$ cat config.mk
export PLATFORM = asap7
export DESIGN_NAME = fixpoint_step
export DESIGN_NICKNAME = d
export VERILOG_FILES = /design/src/rtl/fixpoint_pkg.sv /design/src/rtl/fixpoint_step.sv
export SDC_FILE = /design/constraint.sdc
export NUM_CORES = 1
export LEC_CHECK = 0
export BUFFER_PORTS_ARGS = -buffer_cell BUFx2_ASAP7_75t_R
export CAP_MARGIN = 0
export CORE_AREA = 1 1 5.1 5.3
export CORNER = BC
export DETAILED_ROUTE_END_ITERATION = 8
export DIE_AREA = 0 0 6.1 6.3
export PLACE_DENSITY = 0.47
export SLEW_MARGIN = 40
export SYNTH_ARGS = -nofsm -noshare
export SYNTH_HDL_FRONTEND = slang
export SYNTH_SLANG_ARGS = --single-unit
export TNS_END_PERCENT = 50
$ cat constraint.sdc
# times in ps, capacitances in fF
create_clock -name vclk -period 260
set_clock_uncertainty 15 [all_clocks]
set_input_delay 52 -clock vclk [all_inputs]
set_output_delay 52 -clock vclk [all_outputs]
set_load 2 [all_outputs]
$ cat src/rtl/fixpoint_pkg.sv
// Shared types and the per-bit propagation rule
// for the token-chain fixpoint checker.
package fixpoint_pkg;

  typedef enum logic [1:0] {
    IDLE,
    ITER,
    CHECK,
    DONE
  } state_t;

  function automatic logic step_bit(
    input logic cur,
    input logic prev,
    input logic blk
  );
    return cur | (prev & ~blk);
  endfunction

endpackage

$ cat src/rtl/fixpoint_step.sv
// One propagation step of a single token chain.
// Bit 0 is fed by the seed, bit i by bit i-1.
module fixpoint_step
  import fixpoint_pkg::*;
#(
  parameter int WIDTH = 10
) (
  input  logic [WIDTH-1:0] cur,
  input  logic [WIDTH-1:0] blk,
  input  logic             seed,
  output logic [WIDTH-1:0] nxt,
  output logic             changed
);

  logic [WIDTH-1:0] prev;

  assign prev = {cur[WIDTH-2:0], seed};

  always_comb begin
    nxt = '0;
    for (int i = 0; i < WIDTH; i++) begin
      nxt[i] = step_bit(cur[i], prev[i], blk[i]);
    end
  end

  assign changed = (nxt != cur);

endmodule

# After elaboration in Yosys (flattened, before gate mapping)
# Cells that the tools add are included.
[word_totals] wordCells=31 input_bits=21 register_bits=0
[op_classes] eq_ne=1 bitwise_logic=30
[op_table] operator="$and A1 B1 Y1" count=10
[op_table] operator="$ne A10 B10 Y1" count=1
[op_table] operator="$not A1 Y1" count=10
[op_table] operator="$or A1 B1 Y1" count=10

# Depth between registers and ports, before layout
[logic_depth] ltp_word=4 ltp_mapped=4 mapped_depth_nobuf=4

# Worst setup path after synthesis
# Ideal clock, no wire load.
[synth_path] path_type="input -> output" start="input blk[2]" end="output changed" path_stages=4 arrival_ps=129.9 n_path_buf=0 setup_slack_ps=63.1 path_cell_list="INVx1 AO33x2 AO221x1 OR3x2"
[synth_between] elab_chain_cells=4
[synth_rtl] item="start: declaration" line="fixpoint_step.sv:9" source="input logic [WIDTH-1:0] blk,"
[synth_rtl] item="$not A1 Y1" line="fixpoint_pkg.sv:17" source="return cur | (prev & ~blk);"
[synth_rtl] item="$and A1 B1 Y1" line="fixpoint_pkg.sv:17"
[synth_rtl] item="$or A1 B1 Y1" line="fixpoint_pkg.sv:17"
[synth_rtl] item="$ne A10 B10 Y1" line="fixpoint_step.sv:26" source="assign changed = (nxt != cur);"
[synth_rtl] item="end: declaration" line="fixpoint_step.sv:12" source="output logic changed"
# No other way between the ends.

# Worst setup path after layout
[layout_path] start="input cur[2]" end="output changed"
[layout_between] elab_chain_cells=3 word_cells_on_any_way=4 classes_between="eq/ne: 1; bitwise: 3"
[layout_rtl] item="start: declaration" line="fixpoint_step.sv:8" source="input logic [WIDTH-1:0] cur,"
[layout_rtl] item="$and A1 B1 Y1" line="fixpoint_pkg.sv:17"
[layout_rtl] item="$or A1 B1 Y1" line="fixpoint_pkg.sv:17"
[layout_rtl] item="$ne A10 B10 Y1 *" line="fixpoint_step.sv:26"
# Every way passes the cells marked *; elsewhere a longest branch is shown, timed or not.

==> flow_metrics.tcl <==
set metrics [dict create \
    outcome "complete, no violations" \
    initial_utilization 0.1511 \
    crit_arrival_ps 160 \
    core_um2 16.40 \
    finalWeightedCongestion 0.4611 \
    dieArea_um2 38.43 \
    cp.required_ps 193 \
    grt_max_degree 5 \
    min_from "cur[9]" \
    finish.instance_area_um2 5.686 \
    ios 32 \
    die_h_um 6.300 \
    syn_area_um2 2.479 \
    design.seq.count 0 \
    wl_m2_um 30 \
    path_max_fanout 3 \
    diodes 0 \
    dp_worst_setup_slack_ps 32.44 \
    grt_setup_unrepaired "false" \
    synthCells 32 \
    cts_hold_buf 0 \
    fin_setup_tns_ps 0 \
    drt-pass1-iter-count 4 \
    setup_violations 0 \
    p_leak_nw 2.680 \
    regArea_um2 0 \
    synthesis.nets 53 \
    final_layout_size_suffix_gt1_frac 0.5938 \
    num_rows 15 \
    power.density_mw_per_mm2 4633 \
    drv_slew 0 \
    finalCritPeriodShare 0.8723 \
    wl_per_cell_um 1.053 \
    whs_ps 124.3 \
    top_layer "M5" \
    relSlewSlack 0.9565 \
    fmax_mhz 4409 \
    worstMarginPinSlew_ps 13.94 \
    whs_path_depth 3 \
    crit_path_end_kind "output port" \
    crit_type "in2out" \
    fin_crit_ps 226.8 \
    layout.nets 87 \
    cts-resized-gates 0 \
    die_w_um 6.100 \
    antenna_left 0 \
    crit_start "cur[2]" \
    ir_drop_mv 0.6156 \
    final_hold_viol_count 0 \
    hold-path-endpoint "nxt[9]" \
    drtIter0Drc 3 \
    syn_avg_cell_area_um2 0.07747 \
    m3_length_um 39 \
    grt-ovfl-total 0 \
    grt_usage 0.03151 \
    hold_class "in2out" \
    postCtsSetupBuffers 0 \
    route.m4.wl_um 17 \
    area_growth_pct 129.4 \
    ys_warn_count 1 \
    placed_area_um2 5.686 \
    synth-seq-area-share 0 \
    critPathLaunchType "primary input" \
    grt_pass1_vias 445 \
    dp_hpwl_um 95.70 \
    drc 0 \
    finalWorstSetupSlack_ps 33.19 \
    drt-total-wl_um 99 \
    viasPerCell 4.351 \
    grt_pass1_wl_um 162 \
    drv_cap 0 \
    synth_cell_types 9 \
    vias 409 \
    clkbuf_count 0 \
    io_buffers 32 \
]
## per-stage QoR
stage,total power (W),utilization,cells
after floorplan,0.00001153,-,32
after global placement,0.00002671,0.3467,94
after detailed placement,0.00002670,0.3467,94
after CTS,0.00002676,0.3467,94
after global routing,0.00002782,0.3467,94
final,0.00002635,0.3467,94
## metal layers
metal	vias up	track usage
M5	0	0.01959
M4	15	0.02179
M7	-	0
M3	36	0.05777
M6	0	0
M2	185	0.05697
M1	173	-
## cell families after synthesis
kind of cell / count (synthesis) / synth area share
compound gates: 16 / 0.6882
simple gates: 1 / 0.04118
buf+inv: 15 / 0.2706
## layout by cell type (no fill, tap or decap)
master / instances
OAI21x1: 2
AO21x2: 1
AO221x1: 1
INVx2: 1
AO33x2: 2
INVx1: 14
OA33x2: 1
BUFx2: 32
OR3x2: 1
AO21x1: 9
## critical path, cell delays in order
cell and delay, ps:
BUFx2 13, INVx2 5, AO33x2 29, AO221x1 22
OR3x2 22, BUFx2 15
## synth_stat cells
cell type | instances | area share
AO21x1 | 9 | 0.32
AO21x2 | 1 | 0.041
AO221x1 | 1 | 0.059
AO33x2 | 2 | 0.12
INVx1 | 14 | 0.25
INVx2 | 1 | 0.024
OA33x2 | 1 | 0.059
OAI21x1 | 2 | 0.094
OR3x2 | 1 | 0.041
## how the worst max path moves through the flow
| stage | slack [ps] | endpoint |
|---|---|---|
| global route | 30 | changed |
| detailed placement | 32 | changed |
| floorplan | 63 | changed |
| CTS | 32 | changed |
| finish | 33 | changed |
| global placement | 33 | changed |
## area by class of cell
cell class	count	area, um^2
repair buffers	32	2.333
well taps	30	0.8748
fillers	117	10.72
multi-input cells	17	1.808
inverters	15	0.6707
## report_power, final
| part | internal, W | total (W) | switching, W |
|---|---|---|---|
| Sequential | 0 | 0 | 0 |
| Combinational | 0.0000149 | 0.0000263 | 0.0000114 |
| Clock | 0 | 0 | 0 |
| Total | 0.0000149 | 0.0000263 | 0.0000114 |
Power figures use the tool's default switching activity.
